--- src/rtl/microsequencer_pkg.sv ---
// ---------------------------------------------------------------------------
// microsequencer_pkg
// Shared control-unit constants for the microsequencer.
//   STATE_W  : default width of the microstore address
//   ns_sel_e : next-state select codes carried in the control register N field
// ---------------------------------------------------------------------------
package microsequencer_pkg;

  localparam int STATE_W = 10;

  typedef enum logic [2:0] {
    NS_ENC   = 3'b000,  // dispatch to encoder address
    NS_CR    = 3'b001,  // unconditional jump to cr
    NS_INC   = 3'b010,  // sequential
    NS_COND  = 3'b011,  // conditional jump on cond^inv
    NS_WAIT  = 3'b100,  // stall until moc^inv
    NS_FETCH = 3'b101,  // restart at address 0
    NS_CALL  = 3'b110,  // jump to cr, save return address
    NS_RET   = 3'b111   // return to saved address
  } ns_sel_e;

endpackage

--- src/rtl/state_incrementer.sv ---
// ---------------------------------------------------------------------------
// state_incrementer
// Modulo-2^W increment of the current microstore address.
//   state_i : current address
//   inc_o   : state_i + 1, wrapping from all-ones to zero
// ---------------------------------------------------------------------------
module state_incrementer #(
  parameter int W = 10
) (
  input  logic [W-1:0] state_i,
  output logic [W-1:0] inc_o
);

  assign inc_o = state_i + W'(1);

endmodule

--- src/rtl/microsequencer.sv ---
// ---------------------------------------------------------------------------
// microsequencer
// Registered next-address generator for a microprogrammed control unit.
//   clk, reset          : system clock, asynchronous active-high reset
//   N, inv, cr          : select code, condition invert, jump target
//   enc_addr            : instruction-encoder dispatch address
//   cond, moc           : condition result, memory-operation-complete
//   hold                : freeze request (overrides every N code)
//   next_state          : registered microstore address
//   waiting             : combinational, high while a moc wait stalls
//   mem_timeout         : sticky, set when a wait reaches TMO_LIMIT
// ---------------------------------------------------------------------------
module microsequencer #(
  parameter int         STATE_W   = microsequencer_pkg::STATE_W,
  parameter int         CR_W      = 6,
  parameter logic [7:0] TMO_LIMIT = 8'd255
) (
  input  logic               clk,
  input  logic               reset,
  input  logic [2:0]         N,
  input  logic               inv,
  input  logic [CR_W-1:0]    cr,
  input  logic [STATE_W-1:0] enc_addr,
  input  logic               cond,
  input  logic               moc,
  input  logic               hold,
  output logic [STATE_W-1:0] next_state,
  output logic               waiting,
  output logic               mem_timeout
);

  import microsequencer_pkg::*;

  logic [STATE_W-1:0] state_q, state_d;
  logic [STATE_W-1:0] ret_q, ret_d;
  logic [7:0]         wait_cnt_q, wait_cnt_d;
  logic               timeout_q, timeout_d;
  logic [STATE_W-1:0] inc_w;
  logic [STATE_W-1:0] cr_ext_w;
  ns_sel_e            sel_w;

  state_incrementer #(.W(STATE_W)) u_inc (
    .state_i (state_q),
    .inc_o   (inc_w)
  );

  assign sel_w    = ns_sel_e'(N);
  assign cr_ext_w = STATE_W'(cr);
  assign waiting  = (sel_w == NS_WAIT) && !(moc ^ inv);

  always_ff @(posedge clk or posedge reset) begin
    if (reset) begin
      state_q    <= '0;
      ret_q      <= '0;
      wait_cnt_q <= '0;
      timeout_q  <= 1'b0;
    end else begin
      state_q    <= state_d;
      ret_q      <= ret_d;
      wait_cnt_q <= wait_cnt_d;
      timeout_q  <= timeout_d;
    end
  end

  always_comb begin
    state_d    = state_q;
    ret_d      = ret_q;
    wait_cnt_d = wait_cnt_q;
    timeout_d  = timeout_q;
    if (!hold) begin
      unique case (sel_w)
        NS_ENC:   state_d = enc_addr;
        NS_CR:    state_d = cr_ext_w;
        NS_INC:   state_d = inc_w;
        NS_COND:  state_d = (cond ^ inv) ? cr_ext_w : inc_w;
        NS_WAIT:  state_d = (moc ^ inv) ? inc_w : state_q;
        NS_FETCH: state_d = '0;
        NS_CALL: begin
          state_d = cr_ext_w;
          ret_d   = inc_w;
        end
        NS_RET:   state_d = ret_q;
      endcase
      // Counter saturates at the limit; reaching it while still waiting
      // latches the timeout flag until reset.
      if (waiting) begin
        if (wait_cnt_q == TMO_LIMIT) timeout_d = 1'b1;
        else                         wait_cnt_d = wait_cnt_q + 8'd1;
      end else begin
        wait_cnt_d = '0;
      end
    end
  end

  assign next_state  = state_q;
  assign mem_timeout = timeout_q;

endmodule

--- config.mk ---
export PLATFORM = ihp-sg13g2
export DESIGN_NAME = microsequencer
export DESIGN_NICKNAME = d
export VERILOG_FILES = /design/src/rtl/microsequencer_pkg.sv /design/src/rtl/state_incrementer.sv /design/src/rtl/microsequencer.sv
export SDC_FILE = /design/constraint.sdc
export NUM_CORES = 1
export LEC_CHECK = 0
export BUFFER_PORTS_ARGS = -buffer_cell sg13g2_buf_4
export CAP_MARGIN = 20
export CORE_MARGIN = 24
export CORE_UTILIZATION = 40
export DETAILED_ROUTE_END_ITERATION = 6
export GPL_ROUTABILITY_DRIVEN = 0
export SLEW_MARGIN = 30
export SYNTH_ARGS = -nofsm -noshare
export SYNTH_HDL_FRONTEND = slang
export SYNTH_SLANG_ARGS = --single-unit
--- constraint.sdc ---
create_clock -name clk -period 1.6 [get_ports clk]
set_clock_uncertainty 0.2 [all_clocks]
set_input_delay 0.32 -clock clk [delete_from_list [all_inputs] [get_ports clk]]
set_output_delay 0.32 -clock clk [all_outputs]
set_load 0.005 [all_outputs]
==> results.toml, run 1 <==
[setup_path]
worstSetupEndpointType = "register"
worstReg2RegStart = "next_state[2]$_DFFE_PP0P_"
cp.arrival_ns = 1.37
timing.setup.critical_path_class = "register to register"
timing.critical_path.fanout_max = 5
cp-start-kind = "register"
worst_setup_path_startpoint = "next_state[2]$_DFFE_PP0P_"
worst_ep_required_time_ns = 1.51

[cts]
cts_tree = "done"
numCtsBuffers = 9
largest_buffer_count_on_any_clock_path = 2
post_cts.resized_instances = 0
path_clk_slew_ns = 0.04
cts.sinks = 29
cts.htree.levels = 3
cts.repair_timing.setup_buffer_count = 0
cts_root_buf = "buf_4"
post_cts_hold_buffer_count = 0
clock_latency_ns = 0.22

[global_route]
total_gr_overflow = 0
first_global_vias = 1743
grt_max_degree = 9
grt_util_all_layers_pct = 5.30
grt_antenna_before_repair = 0
grt_first_pass_wirelength_mm = 11.2

[yosys]
yosys_warnings = 1
seq_area_frac_synth_pct = 44.8
mappedNetlistNets = 229
postSynthCellCount = 204
synth.lib_cells_used.distinct = 30
ys_seq_elements = 29
synthesis.area_per_instance_um2 = 15.5
synthesis.area_um2 = 3170
synth_ff_type = "dfrbpq_1"

[die]
die-height_um = 137
chipWidth_um = 137
die_area_um2 = 18800
number_of_tap_cells_added_at_floorplan = 0
initial_standard_cell_utilization_of_the_core_pct = 42.9
fp-row-count = 22
ios = 37
core_region_area_um2 = 7380

[sta]
finalMaxSlewViolations = 0
period_share_pct = 91.4
drv_fanout = 0
max_transition_margin_pct = 88.4
fin_setup_tns_ns = 0
grt_setup_unrepaired = "false"
timing.final.hold_violations = 0
tmin_final_ns = 1.46
final-setup-viol-count = 0
tightestPinTransition_ns = 0.290
timing.hold.ws_ns = 0.0873
fmax_mhz = 684

[route]
initialDrtViolationCount = 80
drc_violations_left = 0
viasPerCell = 6.26
first_pass_iters = 4
final_antenna_net_count = 0
routed_wire_length_per_instance_um = 26.4
route.vias.total = 1664
drt_wl_total_mm = 7.02

[placement]
place_hpwl_mm = 5.41
count_of_buffers_inserted_at_the_top_level_ports = 36
dpl-instance-area_um2 = 3780

[run]
drv_cap = 0

[run_status]
result_of_the_run = "finished clean"

[worst_hold_path]
hp-start = "ret_q[8]$_DFFE_PP0P_"
min_path_type = "register to register"

[cells_and_area]
finalCoreUtilization_pct = 53.2
post-route-cell-area_um2 = 3930
synthToLayoutAreaGrowth_pct = 23.9
insertedDiodeCount = 0
layout.nets = 290
drive_above_1_share_pct = 20.3

[power_and_ir_drop]
cellLeakagePower_nw = 236
totalPowerFinal_w = 0.00182
max-vdd-ir-drop_v = 0.00411
power.density_cell_area_nw_per_um2 = 464
==> flip-flops by register name (all words and copies together) (netlist names) <==
signal       cells
next_state      10
mem_timeout      1
wait_cnt_q       8
ret_q           10
==> logic make-up (layout without fill, tap and decap cells) <==
family	Yosys count	count (layout)	share of synthesized area [%]
buffers and inverters	21	83	4.87
muxes	6	6	3.43
DFF	29	29	44.8
and+or+nand+nor	66	66	18.8
xor gates and xnor gates	12	12	5.50
AOI/OAI and AO/OA	70	70	22.5
==> layer usage <==
layer | global-route usage (%) | routed length [µm] | vias up
Metal1 | - | - | 876
Metal2 | 14.4 | 3920 | 746
Metal4 | 0.0708 | 267 | 2
Metal3 | 7.53 | 2840 | 40
Metal5 | 0 | 0 | -
==> final cells by class <==
class                   instances  area [µm²]
inverters                      13        76.2
fillers                       441        3460
clock buffers                   9         131
repair buffers                 58         688
multi-input cells             154        1590
clock inverters                 3        16.3
flip-flops and latches         29        1420
==> final timing paths <==
path	depth (start not counted)	end	slack, ns
max	6	next_state[7]$_DFFE_PP0P_	0.14
min	2	ret_q[8]$_DFFE_PP0P_	0.09
max reg2reg	6	next_state[7]$_DFFE_PP0P_	0.14
min reg2reg	2	ret_q[8]$_DFFE_PP0P_	0.09
max in group asynchronous	3	next_state[4]$_DFFE_PP0P_	0.71
min in group asynchronous	2	ret_q[3]$_DFFE_PP0P_	0.20
==> layout by cell type (no fill, tap or decap), types with 9 or more instances in the layout <==
cell | synthesis | routed
a22oi_1 | 10 | 10
o21ai_1 | 30 | 30
a21oi_1 | 15 | 15
xnor2_1 | 9 | 9
a21o_1 | 11 | 11
inv_1 | 12 | 15
buf_1 | 5 | 19
nand2_1 | 16 | 16
buf_4 | 0 | 45
dfrbpq_1 | 29 | 29
nor2_1 | 11 | 11
==> through the flow <==
stage               cells  setup WS, ns
floorplan             204         0.283
global placement      254         0.142
CTS                   266         0.131
detailed placement    254         0.142
finish                266         0.138
global route          266        0.0264
==> cells in the mapped netlist (3+ instances only) <==
library cell / instances / share of area, %
a21o_1: 11 / 4.4
a21oi_1: 15 / 4.3
a221oi_1: 3 / 1.4
a22oi_1: 10 / 3.4
and2_1: 6 / 1.7
and4_1: 3 / 1.4
buf_1: 5 / 1.1
dfrbpq_1: 29 / 45
inv_1: 12 / 2.1
mux2_1: 6 / 3.4
nand2_1: 16 / 3.7
nand2b_1: 4 / 1.1
nand3_1: 6 / 1.7
nand4_1: 4 / 1.4
nor2_1: 11 / 2.5
nor3_1: 6 / 1.7
o21ai_1: 30 / 8.6
xnor2_1: 9 / 4.1
xor2_1: 3 / 1.4
==> power by group <==
group | internal [W] | switching (W) | total, W
clock | 0.000211 | 0.000180 | 0.000391
combinational | 0.000148 | 0.000130 | 0.000278
sequential | 0.00111 | 0.0000467 | 0.00115
total | 0.00146 | 0.000357 | 0.00182
==> worst max-delay path: stages (launching register included) <==
cell	delay, ns
dfrbpq_1	0.24
nand4_1	0.29
buf_1	0.18
nor4_1	0.19
o21ai_1	0.08
a21oi_1	0.09
a21o_1	0.08
Power figures use the tool's default switching activity.
==> inputs of run 2 (changes only) <==
Settings changed: CORE_UTILIZATION 40 to 25.
==> run 2 against run 1 <==
  * Non-clock buffer count increased by 1
  * Worst hold slack got worse by 0.0030 ns
  * Register-to-register slack improved by 0.05 ns
  * Total power increased by 0.21%
  * Critical path type is now input port to output port
  * Routed wire length increased by 2.4%
  * Fmax increased by 2.8%
  * Critical path depth decreased by 1
  * Clock power about the same
  * Cell count increased by 0.38%
==> results.toml, run 2 (synthesis results as in run 1) <==
[route]
first_pass_iters = 4
initialDrtViolationCount = 85
viasPerCell = 6.35
route.vias.total = 1695
routed_wire_length_per_instance_um = 26.9
drc_violations_left = 0
drt_wl_total_mm = 7.20
final_antenna_net_count = 0

[setup_path]
timing.critical_path.fanout_max = 7
timing.setup.critical_path_class = "input port to output port"
cp-start-kind = "input port"
r2r_end = "next_state[9]$_DFFE_PP0P_"
cp_common_cell = "buf_4"
cp_top_family = "simple AND/OR/NAND/NOR gates"
worst_ep_required_time_ns = 1.08
worstSetupEndpointType = "output port"
ff2ff_path_depth = 6
critical_path_buf_inv_count = 3
worstReg2RegStart = "next_state[2]$_DFFE_PP0P_"
critical_path_cell_by_cell = "buf_4 -> nor2_1 -> nand3_1 -> inv_4 -> buf_4"
crit_slowest_cell = "nand3_1"
cp.arrival_ns = 0.90
max_stage_delay_ns = 0.23
regToRegSetupSlack_ns = 0.19

[cts]
cts.sinks = 29
clock_latency_ns = 0.22
cts_tree = "done"
cts.repair_timing.setup_buffer_count = 0
numCtsBuffers = 9
post_cts.resized_instances = 0
post_cts_hold_buffer_count = 0
largest_buffer_count_on_any_clock_path = 2
cts.htree.levels = 3
cts_root_buf = "buf_4"
path_clk_slew_ns = 0.04

[worst_hold_path]
min_path_type = "register to register"
hp-start = "mem_timeout$_DFFE_PP0P_"
timing.hold.worst_endpoint = "mem_timeout$_DFFE_PP0P_"
hold-path-cell-count = 2

[sta]
grt_setup_unrepaired = "false"
period_share_pct = 88.9
max_transition_margin_pct = 89.3
timing.final.hold_violations = 0
finalMaxSlewViolations = 0
drv_fanout = 0
fin_setup_tns_ns = 0
final-setup-viol-count = 0
tightestPinTransition_ns = 0.269
tmin_final_ns = 1.42
timing.hold.ws_ns = 0.0844
fmax_mhz = 703

[global_route]
total_gr_overflow = 0
grt_antenna_before_repair = 0
grt_util_all_layers_pct = 3.89
first_global_vias = 1745
grt_max_degree = 9
grt_first_pass_wirelength_mm = 11.1

[cells_and_area]
synthToLayoutAreaGrowth_pct = 24.0
mostFrequentLayoutCell = "buf_4"
insertedDiodeCount = 0
layout.nets = 291
fillers = 834
most_used_cells_in_the_layout_excluding_fill_and_tap_cells = "buf_4 (45), o21ai_1 (30), dfrbpq_1 (29)"
drive_above_1_share_pct = 19.5

[die]
initial_standard_cell_utilization_of_the_core_pct = 25.7
core_region_area_um2 = 12300
fp-row-count = 29
die-height_um = 161
die_area_um2 = 25800
chipWidth_um = 161
ios = 37
number_of_tap_cells_added_at_floorplan = 0

[run_status]
result_of_the_run = "finished clean"

[power_and_ir_drop]
max-vdd-ir-drop_v = 0.00815
power.density_cell_area_nw_per_um2 = 464
totalPowerFinal_w = 0.00182
cellLeakagePower_nw = 541

[run]
drv_cap = 0

[placement]
place_hpwl_mm = 5.63
count_of_buffers_inserted_at_the_top_level_ports = 36
==> run 2: layout make-up <==
cell class | count | area [µm²] | share of cell area [%]
inverter | 13 | 76.2 | 1.94
timing repair buffer | 59 | 691 | 17.6
clock buffer | 9 | 131 | 3.32
sequential | 29 | 1420 | 36.1
multi-input combinational | 154 | 1590 | 40.6
clock inverter | 3 | 16.3 | 0.416
==> run 2: worst register-to-register path, delay by kind of cell (launching register included) <==
kind	cells	stage delay, ns
AOI/OAI and AO/OA	3	0.25
DFF	1	0.24
buffers and inverters	1	0.18
and+or+nand+nor	2	0.41
==> run 2: worst max-delay path by stage <==
stage	from	end	slack (ns)	cells after the start
5_1_grt	next_state[2]$_DFFE_PP0P_	next_state[7]$_DFFE_PP0P_	0.06	6
4_1_cts	inv	waiting	0.16	5
3_5_place_dp	inv	next_state[8]$_DFFE_PP0P_	0.12	7
3_3_place_gp	N[0]	next_state[0]$_DFFE_PP0P_	0.11	7
2_1_floorplan	hold	ret_q[1]$_DFFE_PP0P_	0.28	6
6_report	N[1]	waiting	0.18	5
==> run 2: metrics by stage <==
step | instances | worst slack, ns | util [%] | area [µm²]
final | 267 | 0.178 | 31.9 | 3930
after global placement | 255 | 0.111 | 30.7 | 3780
after CTS | 267 | 0.158 | 31.9 | 3930
after global routing | 267 | 0.0589 | 31.9 | 3930
after detailed placement | 255 | 0.120 | 30.7 | 3780
after floorplan | 204 | 0.283 | - | 3170
==> run 2: routing by layer <==
metal | wire length (µm) | share of wire (%) | GRT usage (%) | vias up
Metal5 | 0 | 0 | 0 | -
Metal4 | 179 | 2.5 | 0 | 0
Metal2 | 3760 | 52 | 9.39 | 782
Metal3 | 3250 | 45 | 6.48 | 40
Metal1 | - | - | - | 873
==> run 2: report_power, final <==
group	internal, W	switching [W]	total [W]
registers	0.00111	0.0000483	0.00115
logic	0.000148	0.000131	0.000278
clock network	0.000211	0.000182	0.000393
==> inputs of run 3 (changes only) <==
Settings changed: CTS_BUF_LIST from default to sg13g2_buf_16.
==> run 3 against run 2 <==
  * Fmax down 0.66%
  * Design area up 7.1%
  * Die area unchanged
  * Clock power rose to 2.8 times the previous value
  * Sequential power about the same
  * Cell count unchanged
  * Flip-flop and latch count unchanged
  * Worst setup slack worse by 0.0095 ns
  * Sequential share of layout area down 2.4 points
  * First-iteration DRC count down 28%
  * Non-clock buffer count unchanged
  * Highest routed layer is now Metal5
==> results.toml, run 3 (synthesis results as in run 1) <==
[setup_path]
timing.setup.critical_path_class = "input port to output port"
worst_ep_required_time_ns = 1.08
r2r_end = "next_state[9]$_DFFE_PP0P_"
ff2ff_path_depth = 6
worstSetupEndpointType = "output port"
cp-start-kind = "input port"
worstReg2RegStart = "next_state[2]$_DFFE_PP0P_"
cp.arrival_ns = 0.91
timing.critical_path.fanout_max = 7
regToRegSetupSlack_ns = 0.21

[sta]
fin_setup_tns_ns = 0
drv_fanout = 0
period_share_pct = 89.5
fmax_mhz = 698
timing.final.hold_violations = 0
max_transition_margin_pct = 89.5
tmin_final_ns = 1.43
tightestPinTransition_ns = 0.264
final_critical_path_setup_slack_ns = 0.168
grt_setup_unrepaired = "false"
finalMaxSlewViolations = 0
final-setup-viol-count = 0

[cts]
cts.sinks = 29
clock_latency_ns = 0.16
cts.htree.levels = 3
cts_tree = "done"
cts_root_buf = "buf_16"
largest_buffer_count_on_any_clock_path = 2
post_cts_hold_buffer_count = 0
cts.repair_timing.setup_buffer_count = 0
post_cts.resized_instances = 0
path_clk_slew_ns = 0.02
numCtsBuffers = 9

[die]
die_area_um2 = 25800
fp-row-count = 29
core_region_area_um2 = 12300
die-height_um = 161
number_of_tap_cells_added_at_floorplan = 0
initial_standard_cell_utilization_of_the_core_pct = 25.7
chipWidth_um = 161
ios = 37

[run_status]
result_of_the_run = "finished clean"

[power_and_ir_drop]
power.density_cell_area_nw_per_um2 = 603
cellLeakagePower_nw = 535
max-vdd-ir-drop_v = 0.00828

[route]
metal3WireLength_mm = 3.25
final_antenna_net_count = 0
routed_wire_length_per_instance_um = 26.9
detail_route.wirelength.metal2_mm = 3.73
route.metal4.wl_um = 197
routed.top_layer = "Metal5"
drc_violations_left = 0
route.vias.total = 1684
drt_wl_total_mm = 7.18
viasPerCell = 6.31
first_pass_iters = 4
initialDrtViolationCount = 61

[cells_and_area]
insertedDiodeCount = 0
most_used_cells_in_the_layout_excluding_fill_and_tap_cells = "buf_4 (36), o21ai_1 (30), dfrbpq_1 (29)"
finalCoreUtilization_pct = 34.2
layout.cells.non_filler = 267
layout.nets = 291
mostFrequentLayoutCell = "buf_4"
drive_above_1_share_pct = 19.5
synthToLayoutAreaGrowth_pct = 32.7

[global_route]
grt_antenna_before_repair = 0
first_global_vias = 1752
total_gr_overflow = 0
grt_first_pass_wirelength_mm = 11.0
grt_util_all_layers_pct = 3.89
grt_max_degree = 9

[worst_hold_path]
min_path_type = "register to register"
hp-start = "mem_timeout$_DFFE_PP0P_"
timing.hold.worst_endpoint = "mem_timeout$_DFFE_PP0P_"
hold-path-cell-count = 2

[placement]
count_of_buffers_inserted_at_the_top_level_ports = 36
place_hpwl_mm = 5.63
post-place-cells = 255
placement_setup_slack_ns = 0.120

[run]
drv_cap = 0
## run 3: area by class of cell
cell class	count	area (µm²)
clock buffer	9	408
clock inverter	3	16.3
fill	806	8100
inverter	13	76.2
multi-input combinational	154	1590
sequential	29	1420
timing repair buffer	59	691
## run 3: metal layers
layer   vias to the layer above  track usage (%)
Metal5                        -                0
Metal4                        2                0
Metal3                       41             6.56
Metal2                      765             9.27
Metal1                      876                -
## run 3: worst max path at each step
stage	start	endpoint	slack [ns]	cells past startpoint
2_1_floorplan	hold	ret_q[1]$_DFFE_PP0P_	0.28	6
3_3_place_gp	N[0]	next_state[0]$_DFFE_PP0P_	0.11	7
3_5_place_dp	inv	next_state[8]$_DFFE_PP0P_	0.12	7
4_1_cts	inv	waiting	0.16	5
5_1_grt	N[1]	waiting	0.07	5
6_report	N[1]	waiting	0.17	5
## run 3: power by group
| group | total [W] | internal [W] | switching, W |
|---|---|---|---|
| clock network | 0.00110 | 0.000820 | 0.000282 |
| registers | 0.00116 | 0.00111 | 0.0000475 |
| logic | 0.000278 | 0.000148 | 0.000131 |
## run 3: per-stage QoR
| step | power [W] | instance area (µm²) | hold WS (ns) |
|---|---|---|---|
| 3_5_place_dp | 0.00144 | 3780 | 0.0767 |
| 2_1_floorplan | 0.00130 | 3170 | 0.0621 |
| 6_report | 0.00254 | 4210 | 0.0786 |
| 3_3_place_gp | 0.00144 | 3780 | 0.0758 |
| 5_1_grt | 0.00263 | 4210 | 0.106 |
| 4_1_cts | 0.00256 | 4210 | 0.0824 |
## run 3: worst max-delay path, stage by stage
cell and delay, ns:
buf_4 0.07, nor2_1 0.09, nand3_1 0.23, inv_4 0.09
buf_4 0.11
